--- config.mk ---
export PLATFORM = asap7
export DESIGN_NAME = game_select_ctrl
export DESIGN_NICKNAME = d
export VERILOG_FILES = /design/src/rtl/game_pkg.sv /design/src/rtl/btn_edge.sv /design/src/rtl/game_select_ctrl.sv
export SDC_FILE = /design/constraint.sdc
export NUM_CORES = 1
export LEC_CHECK = 0
export BUFFER_PORTS_ARGS = -buffer_cell BUFx2_ASAP7_75t_R
export CAP_MARGIN = 20
export CORE_UTILIZATION = 30
export CORNER = BC
export DETAILED_ROUTE_END_ITERATION = 6
export PLACE_DENSITY = 0.54
export SETUP_SLACK_MARGIN = 50.0
export SKIP_CTS_REPAIR_TIMING = 1
export SLEW_MARGIN = 30
export SYNTH_ARGS = -nofsm -noshare
export SYNTH_HDL_FRONTEND = slang
export SYNTH_SLANG_ARGS = --single-unit
--- constraint.sdc ---
# times in ps, capacitances in fF
create_clock -name vga_clk -period 400 [get_ports vga_clk]
set_input_delay 80 -clock vga_clk [delete_from_list [all_inputs] [get_ports vga_clk]]
set_output_delay 80 -clock vga_clk [all_outputs]
set_load 1 [all_outputs]
--- src/rtl/game_pkg.sv ---
// Shared constants, FSM encoding and wrap helpers for the game select controller.
// Optional auto-repeat is enabled by defining GAME_AUTOREPEAT_EN.
package game_pkg;

    localparam int SLOTS         = 10;
    localparam int MAX_DIGIT     = 9;
    localparam int REPEAT_FRAMES = 8;
    localparam int DIGIT_W       = 4;

    localparam logic [3:0] NO_SEL = 4'hF;

    typedef enum logic [1:0] {
        BROWSE = 2'd0,
        EDIT   = 2'd1,
        WRITE  = 2'd2
    } state_t;

    // Increment with wrap at an explicit maximum (not natural 4-bit overflow).
    function automatic logic [3:0] wrap_inc(input logic [3:0] v, input logic [3:0] max);
        return (v == max) ? 4'd0 : v + 4'd1;
    endfunction

    // Decrement with wrap from zero to an explicit maximum.
    function automatic logic [3:0] wrap_dec(input logic [3:0] v, input logic [3:0] max);
        return (v == 4'd0) ? max : v - 4'd1;
    endfunction

endpackage

--- src/rtl/btn_edge.sv ---
// Per-button sync register and rising-edge detector.
// With GAME_AUTOREPEAT_EN defined, a held button also emits one synthetic
// event every REPEAT_FRAMES frame strobes while i_rep_en is high.
module btn_edge
    import game_pkg::*;
(
    input  logic i_clk,
    input  logic i_rst,
`ifdef GAME_AUTOREPEAT_EN
    input  logic i_frame_start,
    input  logic i_rep_en,
`endif
    input  logic i_btn,
    output logic o_event
);

    logic r_cur;
    logic r_prev;
    logic w_edge;

    // Sample the button level once and keep the previous sample for edge detect.
    always_ff @(posedge i_clk) begin
        if (i_rst) begin
            r_cur  <= 1'b0;
            r_prev <= 1'b0;
        end else begin
            r_cur  <= i_btn;
            r_prev <= r_cur;
        end
    end

    assign w_edge = r_cur & ~r_prev;

`ifdef GAME_AUTOREPEAT_EN
    localparam int CNT_W = $clog2(REPEAT_FRAMES + 1);

    logic [CNT_W-1:0] r_cnt;
    logic             w_rep;

    assign w_rep = i_frame_start && i_rep_en && r_cur &&
                   (r_cnt == CNT_W'(REPEAT_FRAMES - 1));

    // Count frames while held; restart on release, on leaving the enabling state, or after a repeat.
    always_ff @(posedge i_clk) begin
        if (i_rst || !r_cur || !i_rep_en) begin
            r_cnt <= '0;
        end else if (i_frame_start) begin
            if (w_rep) begin
                r_cnt <= '0;
            end else begin
                r_cnt <= r_cnt + CNT_W'(1);
            end
        end
    end

    assign o_event = w_edge | w_rep;
`else
    assign o_event = w_edge;
`endif

endmodule

--- src/rtl/game_select_ctrl.sv ---
// Game-logic stage: button events drive cursor moves and digit edits on a
// working copy of the board; display outputs copy the working state only on
// frame_start so the renderer never sees a mid-frame change.
// Optional auto-repeat of up/down in EDIT: define GAME_AUTOREPEAT_EN.
module game_select_ctrl
    import game_pkg::*;
(
    input  logic                       vga_clk,
    input  logic                       vga_rst,
    input  logic                       frame_start,
    input  logic                       btn_left,
    input  logic                       btn_right,
    input  logic                       btn_up,
    input  logic                       btn_down,
    input  logic                       btn_ok,
    input  logic                       btn_cancel,
    input  logic                       clear,
    output logic [SLOTS*DIGIT_W-1:0]   status,
    output logic [DIGIT_W-1:0]         predict,
    output logic                       selecting,
    output logic [3:0]                 cur_select,
    output logic [3:0]                 selected
);

    logic [SLOTS*DIGIT_W-1:0] w_status;
    logic [DIGIT_W-1:0]       w_predict;
    logic [3:0]               w_cur;
    logic [3:0]               w_sel;
    state_t                   w_state;

    logic w_ev_left, w_ev_right, w_ev_up, w_ev_down, w_ev_ok, w_ev_cancel;
    logic w_ud, w_lr;

    btn_edge u_left (
        .i_clk(vga_clk), .i_rst(vga_rst),
`ifdef GAME_AUTOREPEAT_EN
        .i_frame_start(frame_start), .i_rep_en(1'b0),
`endif
        .i_btn(btn_left), .o_event(w_ev_left)
    );

    btn_edge u_right (
        .i_clk(vga_clk), .i_rst(vga_rst),
`ifdef GAME_AUTOREPEAT_EN
        .i_frame_start(frame_start), .i_rep_en(1'b0),
`endif
        .i_btn(btn_right), .o_event(w_ev_right)
    );

    btn_edge u_up (
        .i_clk(vga_clk), .i_rst(vga_rst),
`ifdef GAME_AUTOREPEAT_EN
        .i_frame_start(frame_start), .i_rep_en(w_state == EDIT),
`endif
        .i_btn(btn_up), .o_event(w_ev_up)
    );

    btn_edge u_down (
        .i_clk(vga_clk), .i_rst(vga_rst),
`ifdef GAME_AUTOREPEAT_EN
        .i_frame_start(frame_start), .i_rep_en(w_state == EDIT),
`endif
        .i_btn(btn_down), .o_event(w_ev_down)
    );

    btn_edge u_ok (
        .i_clk(vga_clk), .i_rst(vga_rst),
`ifdef GAME_AUTOREPEAT_EN
        .i_frame_start(frame_start), .i_rep_en(1'b0),
`endif
        .i_btn(btn_ok), .o_event(w_ev_ok)
    );

    btn_edge u_cancel (
        .i_clk(vga_clk), .i_rst(vga_rst),
`ifdef GAME_AUTOREPEAT_EN
        .i_frame_start(frame_start), .i_rep_en(1'b0),
`endif
        .i_btn(btn_cancel), .o_event(w_ev_cancel)
    );

    // Opposing edges in the same cycle cancel out.
    assign w_ud = w_ev_up ^ w_ev_down;
    assign w_lr = w_ev_left ^ w_ev_right;

    // FSM over the working registers plus frame-synchronous commit to the outputs.
    // The commit reads the pre-update working values, so an update landing on a
    // strobe cycle only becomes visible at the following strobe.
    always_ff @(posedge vga_clk) begin
        if (vga_rst) begin
            w_status   <= '0;
            w_predict  <= '0;
            w_cur      <= '0;
            w_sel      <= NO_SEL;
            w_state    <= BROWSE;
            status     <= '0;
            predict    <= '0;
            selecting  <= 1'b0;
            cur_select <= '0;
            selected   <= NO_SEL;
        end else begin
            if (frame_start) begin
                status     <= w_status;
                predict    <= w_predict;
                selecting  <= (w_state == EDIT);
                cur_select <= w_cur;
                selected   <= w_sel;
            end

            if (clear) begin
                w_status  <= '0;
                w_sel     <= NO_SEL;
                w_predict <= '0;
                w_state   <= BROWSE;
            end else begin
                unique case (w_state)
                    BROWSE: begin
                        if (w_ev_cancel) begin
                            // ignored in BROWSE, but still consumes this cycle
                        end else if (w_ev_ok) begin
                            w_predict <= w_status[w_cur*DIGIT_W +: DIGIT_W];
                            w_state   <= EDIT;
                        end else if (w_ud) begin
                            // ignored in BROWSE
                        end else if (w_lr) begin
                            w_cur <= w_ev_right ? wrap_inc(w_cur, 4'(SLOTS - 1))
                                                : wrap_dec(w_cur, 4'(SLOTS - 1));
                        end
                    end
                    EDIT: begin
                        if (w_ev_cancel) begin
                            w_state <= BROWSE;
                        end else if (w_ev_ok) begin
                            w_state <= WRITE;
                        end else if (w_ud) begin
                            w_predict <= w_ev_up ? wrap_inc(w_predict, 4'(MAX_DIGIT))
                                                 : wrap_dec(w_predict, 4'(MAX_DIGIT));
                        end
                    end
                    WRITE: begin
                        w_status[w_cur*DIGIT_W +: DIGIT_W] <= w_predict;
                        w_sel   <= w_cur;
                        w_state <= BROWSE;
                    end
                    default: w_state <= BROWSE;
                endcase
            end
        end
    end

endmodule

### Yosys cells after proc, flatten, opt, wreduce, memory -nomap -nowiden

Cells that the tools add are included.

| operators by class | value |
|---|---|
| reductions and logical operators | 8 |
| eq/ne operators | 10 |
| bitwise gates (word level) | 18 |
| muxes and demuxes | 18 |
| shifts and indexed selects | 3 |
| add/subtract/negate cells | 5 |

Operator list:

| operator | number |
|---|---|
| 4-bit two-way mux | 11 |
| 40-bit bitwise mux | 1 |
| 4-bit by 34-bit variable shift with 40-bit output (first input constant) | 1 |
| 4-bit by 34-bit variable part select with 40-bit output | 1 |
| 40-bit by 7-bit variable part select with 4-bit output | 1 |
| 6-bit negation with 34-bit output | 1 |
| 6-bit AND reduction | 2 |
| 1-bit NOT | 10 |
| 4-bit by 1-bit adder with 4-bit output (second input constant) | 2 |
| 4-bit == test (second input constant) | 2 |
| 4-bit logical NOT | 2 |
| 2-bit two-way mux | 4 |
| 2-bit inequality test (second input constant) | 4 |
| 4-bit one-hot mux with 2 select lines | 1 |
| 4-bit by 1-bit subtractor with 4-bit output (second input constant) | 2 |
| 1-bit AND | 6 |
| 2-bit one-hot mux with 2 select lines | 1 |
| 3-bit by 1-bit inequality test with 1-bit output (second input constant) | 1 |
| 3-bit AND reduction | 1 |
| 2-bit by 1-bit == test with 1-bit output (second input constant) | 1 |
| 2-bit == test (second input constant) | 1 |
| 2-bit logical NOT | 1 |
| 2-bit by 1-bit inequality test with 1-bit output (second input constant) | 1 |
| 2-bit nonzero test | 1 |
| other kinds (2) | 3 |

| storage, ports and cells | value |
|---|---|
| output and inout bits | 53 |
| logic and storage cells | 84 |
| flip-flop bits (word level) | 119 |
| bits of input ports | 10 |

### Depth between registers and ports, before layout

Gate-level depths: netlist (run 1).

| logic depth | value |
|---|---|
| depth in word-level cells | 7 |
| gate-level depth with buffers | 8 |
| mapped depth without buffers | 6 |

### Cells and area by module

From an unflattened synthesis (run 1), not the netlist that was laid out.

| unflattened totals | value |
|---|---|
| cell total of the unflattened synthesis | 641 |
| area, all modules | 81.473 um2 |

Modules (own cells, without submodules):

| module | seq. area each (um2) | area each (um2) | times used | cells an instance |
|---|---|---|---|---|
| game_select_ctrl | 31.201 | 75.000 | 1 | 599 |
| btn_edge | 0.583 | 1.079 | 6 | 7 |

### Worst setup path before layout (run 1)

OpenSTA, ideal clock, no wires.

| path | value |
|---|---|
| path type | input port to flip-flop |
| start | input port vga_rst |
| end | register w_predict[0] |
| cell stages on the path | 5 |
| library setup time | 15.1 ps |
| setup slack | 188.5 ps |
| arrival | 196.5 ps |
| path buffers | 3 |
| data required time | 384.9 ps |
| path through | BUFx2 > NOR2x1 > BUFx2 > BUFx2 > OA21x2 |

| on the way | value |
|---|---|
| cells in the longest elaborated chain, start to end | 1 |

RTL lines:

| item | line | RTL |
|---|---|---|
| start: declaration | game_select_ctrl.sv:9 | `input logic vga_rst,` |
| 2-bit OR reduction (no source line) | - |  |
| end signal: assignment | game_select_ctrl.sv:121 | `w_predict <= w_status[w_cur*DIGIT_W +: DIGIT_W];` |
| end signal: assignment | game_select_ctrl.sv:136 | `w_predict <= w_ev_up ? wrap_inc(w_predict, 4'(MAX_DIGIT))` |
| end: declaration | game_select_ctrl.sv:26 | `logic [DIGIT_W-1:0] w_predict;` |

Every way passes these cells.
A chain may end at the register's enable or synchronous reset.

### Worst setup path after layout (run 1)

| path | value |
|---|---|
| start | register w_cur[1] |
| end | register w_predict[0] |

| on the way | value |
|---|---|
| cells in the longest elaborated chain, start to end | 4 |

RTL lines:

| item | line | RTL |
|---|---|---|
| start: declaration | game_select_ctrl.sv:27 | `logic [3:0] w_cur;` |
| start signal: assignment | game_select_ctrl.sv:126 | `w_cur <= w_ev_right ? wrap_inc(w_cur, 4'(SLOTS - 1))` |
| 40-bit by 7-bit variable part select with 4-bit output | game_select_ctrl.sv:121 |  |
| 4-bit two-way mux | game_select_ctrl.sv:120 | `end else if (w_ev_ok) begin` |
| 4-bit two-way mux | game_select_ctrl.sv:118 | `if (w_ev_cancel) begin` |
| 4-bit one-hot mux with 2 select lines | game_select_ctrl.sv:116 | `unique case (w_state)` |

Every way passes these cells. The select of a mux whose other input is x is not followed.

==> results of run 1 <==
worst min-delay path by stage:
stage	slack [ps]	endpoint	cells past startpoint
after detailed placement	37	u_left.r_prev	1
after CTS	28	u_cancel.r_cur	2
after global placement	37	u_left.r_prev	1
final	29	u_down.r_cur	2
after floorplan	36	u_cancel.r_prev	1
after global routing	26	u_cancel.r_cur	2
stage by stage:
| stage | instance area (sq um) | util [%] | worst slack [ps] | hold WS (ps) |
|---|---|---|---|---|
| 6_report | 91.01 | 34.33 | 136.2 | 28.53 |
| 5_1_grt | 91.01 | 34.33 | 132.9 | 26.15 |
| 4_1_cts | 91.01 | 34.33 | 139.4 | 27.85 |
| 3_5_place_dp | 85.35 | 32.20 | 138.9 | 36.80 |
| 3_3_place_gp | 85.35 | 32.20 | 142.6 | 36.73 |
| 2_1_floorplan | 80.60 | - | 188.5 | 35.99 |
sequential cells by signal, summed over array words and instances (netlist names), 2 cells and up:
register,cells
w_cur,4
selected,4
w_sel,4
w_predict,4
cur_select,4
status,40
w_state,2
w_status,40
predict,4
logic make-up after synthesis:
group / synth area share, %
and+or+nand+nor: 23.44
AOI/OAI and AO/OA: 22.32
xor gates and xnor gates: 1.393
DFF: 43.05
buffers and inverters: 9.787
metal layers:
metal,track usage (%),wire (um),vias to the layer above
M1,-,-,2201
M2,14.58,750,2997
M3,10.96,765,260
M4,2.175,116,45
M5,1.703,34,0
M6,0,0,0
M7,0,0,-
worst max-delay path, stage by stage, from the launching register on:
cell      delay, ps
DFFHQNx1         95
BUFx3            43
NAND2x1           9
OA211x2          26
OA21x2           17
OR4x1            24
OA211x2          26
OA21x2           17
power groups by stage:
stage          registers, W  logic [W]  clock network [W]
5_1_grt            0.000470  0.0000978           0.000588
6_report           0.000469  0.0000924           0.000568
3_5_place_dp       0.000483  0.0000929                  0
2_1_floorplan      0.000479  0.0000792                  0
4_1_cts            0.000470  0.0000932           0.000573
3_3_place_gp       0.000483  0.0000923                  0
final cells by class:
| class | count | share of cell area, % |
|---|---|---|
| clock inverter | 7 | 0.6729 |
| timing repair buffer | 69 | 5.703 |
| clock buffer | 25 | 5.543 |
| tap | 120 | 3.845 |
| inverter | 90 | 4.342 |
| multi-input combinational | 377 | 41.77 |
| sequential | 119 | 38.13 |
placed cells by master (no fill, tap or decap), drive strengths merged:
master  count
NOR2       16
AND2       31
DFFHQN    119
OR3         3
AO32        3
AND3       14
OA211     105
AND4        9
AO21       19
OA21       18
AOI211      1
AOI21       4
NAND2     122
BUF        94
OR5         2
INV        97
XNOR2       7
OAI21       2
OR4        12
AO221       2
OAI22       5
OR2         1
NOR3        1
==> metrics.md, run 1 <==
| Metric | Value |
|---|---|
| Status | `finished, final reports clean` |
| Synth top area share | `43.05%` |
| First-pass GRT wire length | `2587 um` |
| Worst Setup End Kind | `register` |
| Worst Hold Class | `in -> reg` |
| Mapped Area | `~81 sq um` |
| RSZ-0062 raised after global routing | `false` |
| Slew @ Worst Pin | `around 140 ps` |
| # nets final | `684` |
| Post-synthesis average cell area | `0.1267 sq um` |
| Clk slew on worst S/H paths | `11 ps` |
| Diode count | `0` |
| Endpoints failing setup | `0` |
| Power Total | `0.001130 W` |
| Worst Setup EP | `w_predict[0]` |
| Level count of the clock H-tree | `4` |
| Num CTS Buffers | `17` |
| Max Transition Viols Final | `0` |
| Max_slew headroom | `55.15%` |
| Vias in the first global route | `5,024` |
| Reg2Reg Launch Point | `w_cur[1]` |
| CP Launch Type | `register` |
| Sw frac | `23.13%` |
| I/O Pins | `63` |
| Global route overflow | `0` |
| Highest ir drop seen on vdd | `slightly above 5 mV` |
| Clock share of power | `50.3%` |
| Storage element area | `~35 sq um` |
| Cell internal pwr | `0.0008686 W` |
| Combinational power share | `8.2%` |
| Area of the multi-input gates | `approximately 38 sq um` |
| MaxCap Viol Count | `0` |
| Die area | `338.2 sq um` |
| Hold Crit Start | `btn_down` |
| Non-Filler Instances | `807` |
| Final Skew | `3.263 ps` |
| # port buffers | `62` |
| Synth cell count leaders | `NAND2x1, DFFHQNx1, OA211x2, INVx1, BUFx2` |
| Share of layout cells above drive strength 1 | `38.43%` |
| Pin count of the biggest net entering global routing | `62` |
| Routed wire length | `1667 um` |
| Root Buffer | `BUFx4` |
| Crit-path max FO | `22` |
| Initial Util | `30.41%` |
| Leak | `60.13 nW` |
| Placer Congestion | `0.5514` |
| Hold Violations, Final | `0` |
| Synth area leader | `DFFHQNx1` |
| Initial drt markers | `between 200 and 250` |
| Worst setup path class | `reg -> reg` |
| Pwr dens | `between 10,000 and 15,000 nW/um^2` |
| Crit path from | `w_cur[1]` |
| Mapped Nets | `646` |
| Clock latency at the later pin of the worst-skew pair | `63 ps` |
| Worst endpoint required time | `457 ps` |
| Syn. warnings | `1` |
| Peak Freq | `3790 MHz` |
| Seq/Total Area, Yosys | `43.05%` |
| Seq cells post-synth | `119` |
| FFs w/ async S/R, synth | `0%` |
| Flop-to-flop setup slack | `136 ps` |
| Synth Flop Type | `DFFHQNx1` |
| Fillers | `1,252` |
| Die span in y | `between 15 and 20 um` |
| DR vias | `5,503` |
| Drt pass-1 iters | `4` |
| CTS tree | `built` |
| Post-detail-place hpwl | `1173 um` |
| Antenna-violating nets left | `0` |
| Clk buf depth | `2` |
| Vias/cell | `6.819` |
| Total GRT Usage | `5.987%` |
| Core area | `265.1 sq um` |
| DP Cell Count | `775` |
| Sequential power share | `41.5%` |
| Num Clock Sinks | `between 100 and 150` |
| Most common cell in the netlist | `NAND2x1` |
| NetSw | `0.0002614 W` |
| Post-DR wirelength/cell | `2.066 um` |
| Synth area leaders | `DFFHQNx1, OA211x2, NAND2x1` |
| Worst Path Arrival | `around 320 ps` |
| Syn-to-layout area delta | `12.92%` |
| Count of different cell masters after synthesis | `27` |
| Final setup TNS | `0 ps` |
| Reg2reg end | `w_predict[0]` |
| Post-route DRC | `0` |
| Die Wd | `18.39 um` |
| Cell row count | `60` |
| R2r worst-path depth | `7` |
| Tcrit/Tclk final | `65.96%` |
| Final min period | `263.8 ps` |
| Mapped Cells | `636` |
Note: power is estimated with default switching activity, not from simulation.
==> inputs of run 2 (changes only) <==
PLACE_DENSITY = 0.56   (was 0.54)
clock period = 216 ps   (was 400 ps; I/O delays follow)
==> metrics.md, run 2 (synthesis gave the netlist of run 1 again) <==
| Metric | Value |
|---|---|
| # port buffers | `62 (unchanged)` |
| Antenna-violating nets left | `0 (unchanged)` |
| Slew @ Worst Pin | `86.97 ps (-56.54 ps)` |
| Diode count | `0 (unchanged)` |
| Endpoints failing setup | `0 (unchanged)` |
| Top Registers | `status x40, w_status x40` |
| Max_slew headroom | `72.82% (+18 points)` |
| Setup WS pre-CTS | `14.07 ps (-124.9 ps)` |
| Tcrit/Tclk final | `90.27% (+24 points)` |
| Total GRT Usage | `5.989% (about the same)` |
| I/O Pins | `63 (unchanged)` |
| Highest ir drop seen on vdd | `9.258 mV (+79%)` |
| Pwr dens | `22,390 nW/um^2 (+80%)` |
| CTS tree | `built` |
| Clk slew on worst S/H paths | `11 ps (about the same)` |
| Cell row count | `60 (unchanged)` |
| Peak Freq | `5129 MHz (+35%)` |
| Num Clock Sinks | `119 (unchanged)` |
| Most frequent cells in the layout | `NAND2x1, BUFx3, DFFHQNx1, OA211x2, INVx1` |
| Worst Hold Class | `in -> reg` |
| Vias/cell | `6.427 (-5.8%)` |
| Commonest non-fill, non-tap cell in the layout | `NAND2x1` |
| Share of layout cells above drive strength 1 | `47.70% (+9.3 points)` |
| Num CTS Buffers | `17 (unchanged)` |
| Crit-path max FO | `7 (-68%)` |
| Clock latency at the later pin of the worst-skew pair | `62 ps (about the same)` |
| Root Buffer | `BUFx4` |
| Clk buf depth | `2 (unchanged)` |
| Leak | `72.72 nW (+21%)` |
| Level count of the clock H-tree | `4 (unchanged)` |
| Routed wire length | `1682 um (+0.90%)` |
| Final min period | `195.0 ps (-68.86 ps)` |
| Post-DR wirelength/cell | `1.909 um (-7.6%)` |
| Global route overflow | `0 (unchanged)` |
| Reg2Reg Launch Point | `w_cur[1]` |
| Hold Crit Start | `vga_rst` |
| Drt pass-1 iters | `4 (unchanged)` |
| Worst setup path class | `reg -> reg` |
| Die area | `338.2 sq um (unchanged)` |
| DR vias | `5,662 (+2.9%)` |
| MaxCap Viol Count | `0 (unchanged)` |
| Worst Setup End Kind | `register` |
| Flop-to-flop setup slack | `21 ps (-115 ps)` |
| Crit path from | `w_cur[1]` |
| Core area | `265.1 sq um (unchanged)` |
| RSZ-0062 raised after global routing | `true` |
| Pin count of the biggest net entering global routing | `49 (-21%)` |
| Die span in y | `18.39 um (unchanged)` |
| Post-detail-place hpwl | `1201 um (+2.4%)` |
| # nets final | `759 (+11%)` |
| M4 wire length | `100 um (-14%)` |
| Post-route DRC | `0 (unchanged)` |
| Initial drt markers | `192 (-7.7%)` |
| Vias in the first global route | `4,961 (-1.3%)` |
| Status | `finished, final reports clean` |
| Syn-to-layout area delta | `24.44%` |
| M2 Routed Length | `768 um (+2.4%)` |
| Initial Util | `30.41% (unchanged)` |
| First-pass GRT wire length | `2579 um (-0.31%)` |
| Worst Path Arrival | `252 ps (-70 ps)` |
| Max Transition Viols Final | `0 (unchanged)` |
| Final worst slack | `21.01 ps (-115.1 ps)` |
| Placer Congestion | `0.5614 (+1.8%)` |
| Highest layer used for signal routing | `M5` |
| CP Launch Type | `register` |
| Final Skew | `3.971 ps (+0.7073 ps)` |
| M3 wire len | `777 um (+1.6%)` |
| Worst endpoint required time | `273 ps (-185 ps)` |
| Die Wd | `18.39 um (unchanged)` |
| Hold Violations, Final | `0 (unchanged)` |
| Final setup TNS | `0 ps (unchanged)` |
[run 2: cell count changes in the layout (fill, tap and decap cells not counted), sizes merged]
cell	change
BUF	+76
INV	-2
[run 2: metal layers]
metal	vias to the layer above	global-route usage, %
M1	2349	-
M4	47	2.060
M2	3029	14.82
M7	-	0
M3	237	10.88
M6	0	0
M5	0	1.679
[run 2: layout make-up]
| cell class | count | area, sq um |
|---|---|---|
| clock buffers | 26 | 5.890 |
| clock inverters | 5 | 0.4520 |
| fillers | 1296 | 164.8 |
| inverters | 90 | 4.024 |
| multi-input cells | 377 | 38.68 |
| flip-flops and latches | 119 | 34.76 |
| well taps | 120 | 3.499 |
| repair buffers | 144 | 12.99 |
[run 2: final timing paths]
path | to | depth (start not counted)
max | w_predict[0] | 7
max reg2reg | w_predict[0] | 7
min | u_up.r_prev | 2
min reg2reg | u_cancel.r_prev | 1
[run 2: per-stage QoR]
stage               cell area, sq um  std cells  total power (W)  util, %  hold WS (ps)
floorplan                      81.28        636         0.001038        -         36.01
global placement               87.66        795         0.001074    33.07         36.61
detailed placement             87.66        795         0.001075    33.07         37.15
CTS                            94.00        826         0.002225    35.46        -9.322
global route                   100.3        881         0.002298    37.84       0.02360
finish                         100.3        881         0.002246    37.84         1.910
[run 2: worst max-delay path, stage by stage, from the launching register on]
cell and delay (ps):
DFFHQNx2 52, BUFx6f 19, NAND2x1 6, OA211x2 26, OA21x2 17, OR4x1 26, OA211x2 26, OA21x2 17
[run 2: power by group]
group | leakage (nW) | switching [W] | total, W | internal (W)
Combinational | 47.4 | 0.000102 | 0.000217 | 0.000115
Clock | 6.05 | 0.000375 | 0.00116 | 0.000788
Sequential | 19.3 | 0.0000108 | 0.000866 | 0.000855
==> inputs of run 3 (changes only) <==
PLACE_DENSITY = default   (was 0.56)
PLACE_DENSITY_LB_ADDON = 0.2   (was default)
SYNTH_HIERARCHICAL = 1   (was default)
SYNTH_MINIMUM_KEEP_SIZE = 0   (was default)
==> metrics.md, run 3 <==
| Metric | Value |
|---|---|
| Die area | `341.5 sq um (+0.97%)` |
| CP Launch Type | `register` |
| CP Buf/Inv Count | `3 (+2)` |
| Hold Violations, Final | `0 (unchanged)` |
| Final min period | `184.7 ps (-10.27 ps)` |
| Drt pass-1 iters | `4 (unchanged)` |
| MaxCap Viol Count | `0 (unchanged)` |
| I/O Pins | `63 (unchanged)` |
| Synth Flop Type | `DFFHQNx1` |
| Max_slew headroom | `73.79% (+0.97 points)` |
| Tcrit/Tclk final | `85.52% (-4.8 points)` |
| R2r worst-path depth | `7 (unchanged)` |
| # nets final | `771 (+1.6%)` |
| Share of layout cells above drive strength 1 | `47.48% (-0.22 points)` |
| Mapped Area | `81.47 sq um (+1.1%)` |
| Syn-to-layout area delta | `24.62%` |
| Reg2Reg Launch Point | `w_cur[1]` |
| Initial drt markers | `101 (-47%)` |
| Mapped Nets | `651 (+0.77%)` |
| Initial Util | `30.64% (+0.23 points)` |
| Antenna-violating nets left | `0 (unchanged)` |
| Placed inst area | `87.96 sq um (+0.35%)` |
| Die span in y | `18.48 um (+0.48%)` |
| Clk buf depth | `2 (unchanged)` |
| Most frequent CP cell | `AO32x1` |
| Total GRT Usage | `6.103% (+0.11 points)` |
| Diode count | `0 (unchanged)` |
| Synth cell count leaders | `DFFHQNx1, NAND2x1, OA211x2, INVx1, BUFx2` |
| DR vias | `5,785 (+2.2%)` |
| Final setup TNS | `0 ps (unchanged)` |
| Final Skew | `3.422 ps (-0.5488 ps)` |
| Flop-to-flop setup slack | `31 ps (+10 ps)` |
| Area of all placed cells without fillers | `101.5 sq um (+1.2%)` |
| Worst Setup End Kind | `register` |
| Slew @ Worst Pin | `83.86 ps (-3.103 ps)` |
| Delay-heaviest family, CP | `flip-flops` |
| Post-route DRC | `0 (unchanged)` |
| Vias/cell | `6.478 (+0.80%)` |
| First-pass GRT wire length | `2640 um (+2.4%)` |
| Num CTS Buffers | `17 (unchanged)` |
| Mapped Cells | `641 (+0.79%)` |
| Die Wd | `18.48 um (+0.48%)` |
| Syn. warnings | `38 (+37)` |
| Worst Hold Class | `in -> reg` |
| Post-DR wirelength/cell | `2.000 um (+4.8%)` |
| FFs w/ async S/R, synth | `0% (unchanged)` |
| Cell row count | `60 (unchanged)` |
| Placer Congestion | `0.5445 (-3.0%)` |
| # port buffers | `62 (unchanged)` |
| Level count of the clock H-tree | `4 (unchanged)` |
| CP cell instances | `BUFx12f, INVx4, BUFx6f, NAND2x1, AO32x1, OR4x1, AO32x1` |
| Num Clock Sinks | `119 (unchanged)` |
| Core area | `265.9 sq um (+0.33%)` |
| Crit-path max FO | `6 (-1)` |
| Worst endpoint required time | `274 ps (+2 ps)` |
| Pin count of the biggest net entering global routing | `58 (+18%)` |
| Endpoints failing setup | `0 (unchanged)` |
| Peak Freq | `5414 MHz (+5.6%)` |
| Synth top area share | `42.59% (-0.46 points)` |
| Seq cells post-synth | `119 (unchanged)` |
| RSZ-0062 raised after global routing | `true` |
| Reg2reg end | `w_predict[1]` |
| Synth area leader | `DFFHQNx1` |
| Most common cell in the netlist | `DFFHQNx1` |
| Max Transition Viols Final | `0 (unchanged)` |
| Vias in the first global route | `5,011 (+1.0%)` |
| Top Registers | `status x40, w_status x40` |
| Highest ir drop seen on vdd | `6.608 mV (-29%)` |
| Worst setup path class | `reg -> reg` |
| Global route overflow | `0 (unchanged)` |
| Pwr dens | `20,950 nW/um^2 (-6.4%)` |
| Most frequent cells in the layout | `BUFx3, DFFHQNx1, NAND2x1, OA211x2, INVx1` |
| Stages on the worst setup path | `7 (unchanged)` |
| Routed wire length | `1786 um (+6.2%)` |
| Count of different cell masters after synthesis | `29 (+7.4%)` |
| Root Buffer | `BUFx4` |
| Worst Setup EP | `w_predict[1]` |
| CP peak stage delay | `54 ps (+2 ps)` |
| Worst Path Arrival | `243 ps (-9 ps)` |
| Clock latency at the later pin of the worst-skew pair | `63 ps (about the same)` |
| Crit path from | `w_cur[1]` |
| Status | `finished, final reports clean` |
| Synth area leaders | `DFFHQNx1, OA211x2, NAND2x1` |
| Post-detail-place hpwl | `1241 um (+3.3%)` |
| Clk slew on worst S/H paths | `12 ps (about the same)` |
| Slowest cell on the critical path | `DFFHQNx2` |
| Leak | `75.02 nW (+3.2%)` |
| Commonest non-fill, non-tap cell in the layout | `BUFx3` |
| Seq/Total Area, Yosys | `42.59% (-0.46 points)` |
| Post-synthesis average cell area | `0.1271 sq um (+0.30%)` |
| CTS tree | `built` |
[run 3: cell types whose count changed in the layout (fill, tap and decap cells not counted), sizes merged, moves of 6 or more]
cell | before | now
OA211 | 105 | 91
INV | 95 | 108
NAND2 | 122 | 108
AO32 | 3 | 9
OA21 | 18 | 11
BUF | 170 | 180
[run 3: worst min-delay path by stage]
stage	startpoint	slack (ps)	endpoint	cells after the start
2_1_floorplan	u_cancel/r_cur	38	u_cancel/r_prev	1
3_3_place_gp	u_left/r_cur	39	u_left/r_prev	1
3_5_place_dp	u_left/r_cur	39	u_left/r_prev	1
4_1_cts	btn_left	-10	u_left/r_cur	2
5_1_grt	btn_cancel	0.4	u_cancel/r_cur	3
6_report	btn_cancel	4	u_cancel/r_cur	3
[run 3: per-stage QoR]
stage	worst slack [ps]	util (%)	hold WS, ps	total power [W]	std cells
finish	31.29	38.18	4.220	0.002127	893
detailed placement	21.08	33.08	39.44	0.001081	794
global placement	20.42	33.08	39.08	0.001081	794
CTS	22.59	35.14	-9.920	0.002093	825
floorplan	31.88	-	38.08	0.001044	641
global route	28.34	38.18	0.4199	0.002175	893
[run 3: worst reg2reg max path, delay by kind of cell, from the launching register on]
kind / cells / stage delay, ps
and+or+nand+nor: 2 / 35
buffers and inverters: 3 / 45
AOI/OAI and AO/OA: 2 / 48
DFF: 1 / 54
[run 3: cell families (layout without fill, tap and decap cells)]
kind of cell | Yosys count | after routing | share of synthesized area (%)
AOI/OAI and AO/OA | 153 | 153 | 21.13
xor gates and xnor gates | 7 | 7 | 1.396
buffers and inverters | 156 | 288 | 11.27
DFF | 119 | 119 | 42.59
and+or+nand+nor | 206 | 206 | 23.60
[run 3: power by group]
part / leakage, nW / total (W) / internal, W / switching [W]
logic: 50.6 / 0.000236 / 0.000128 / 0.000108
registers: 19.3 / 0.000868 / 0.000857 / 0.0000110
clock network: 5.08 / 0.00102 / 0.000670 / 0.000354
[run 3: per-layer routing]
layer	vias to the layer above	wire, um	track usage [%]
M1	2348	-	-
M2	3132	739	13.80
M3	240	879	11.98
M4	61	112	2.008
M5	2	52	2.097
M6	2	1	0
M7	-	1	0
[run 3: layout make-up]
| class | count | area (sq um) |
|---|---|---|
| timing repair buffer | 153 | 14.41 |
| fill | 1289 | 164.4 |
| inverter | 104 | 4.870 |
| sequential | 119 | 34.77 |
| clock buffer | 27 | 5.190 |
| multi-input combinational | 366 | 38.51 |
| tap | 120 | 3.499 |
| clock inverter | 4 | 0.2916 |
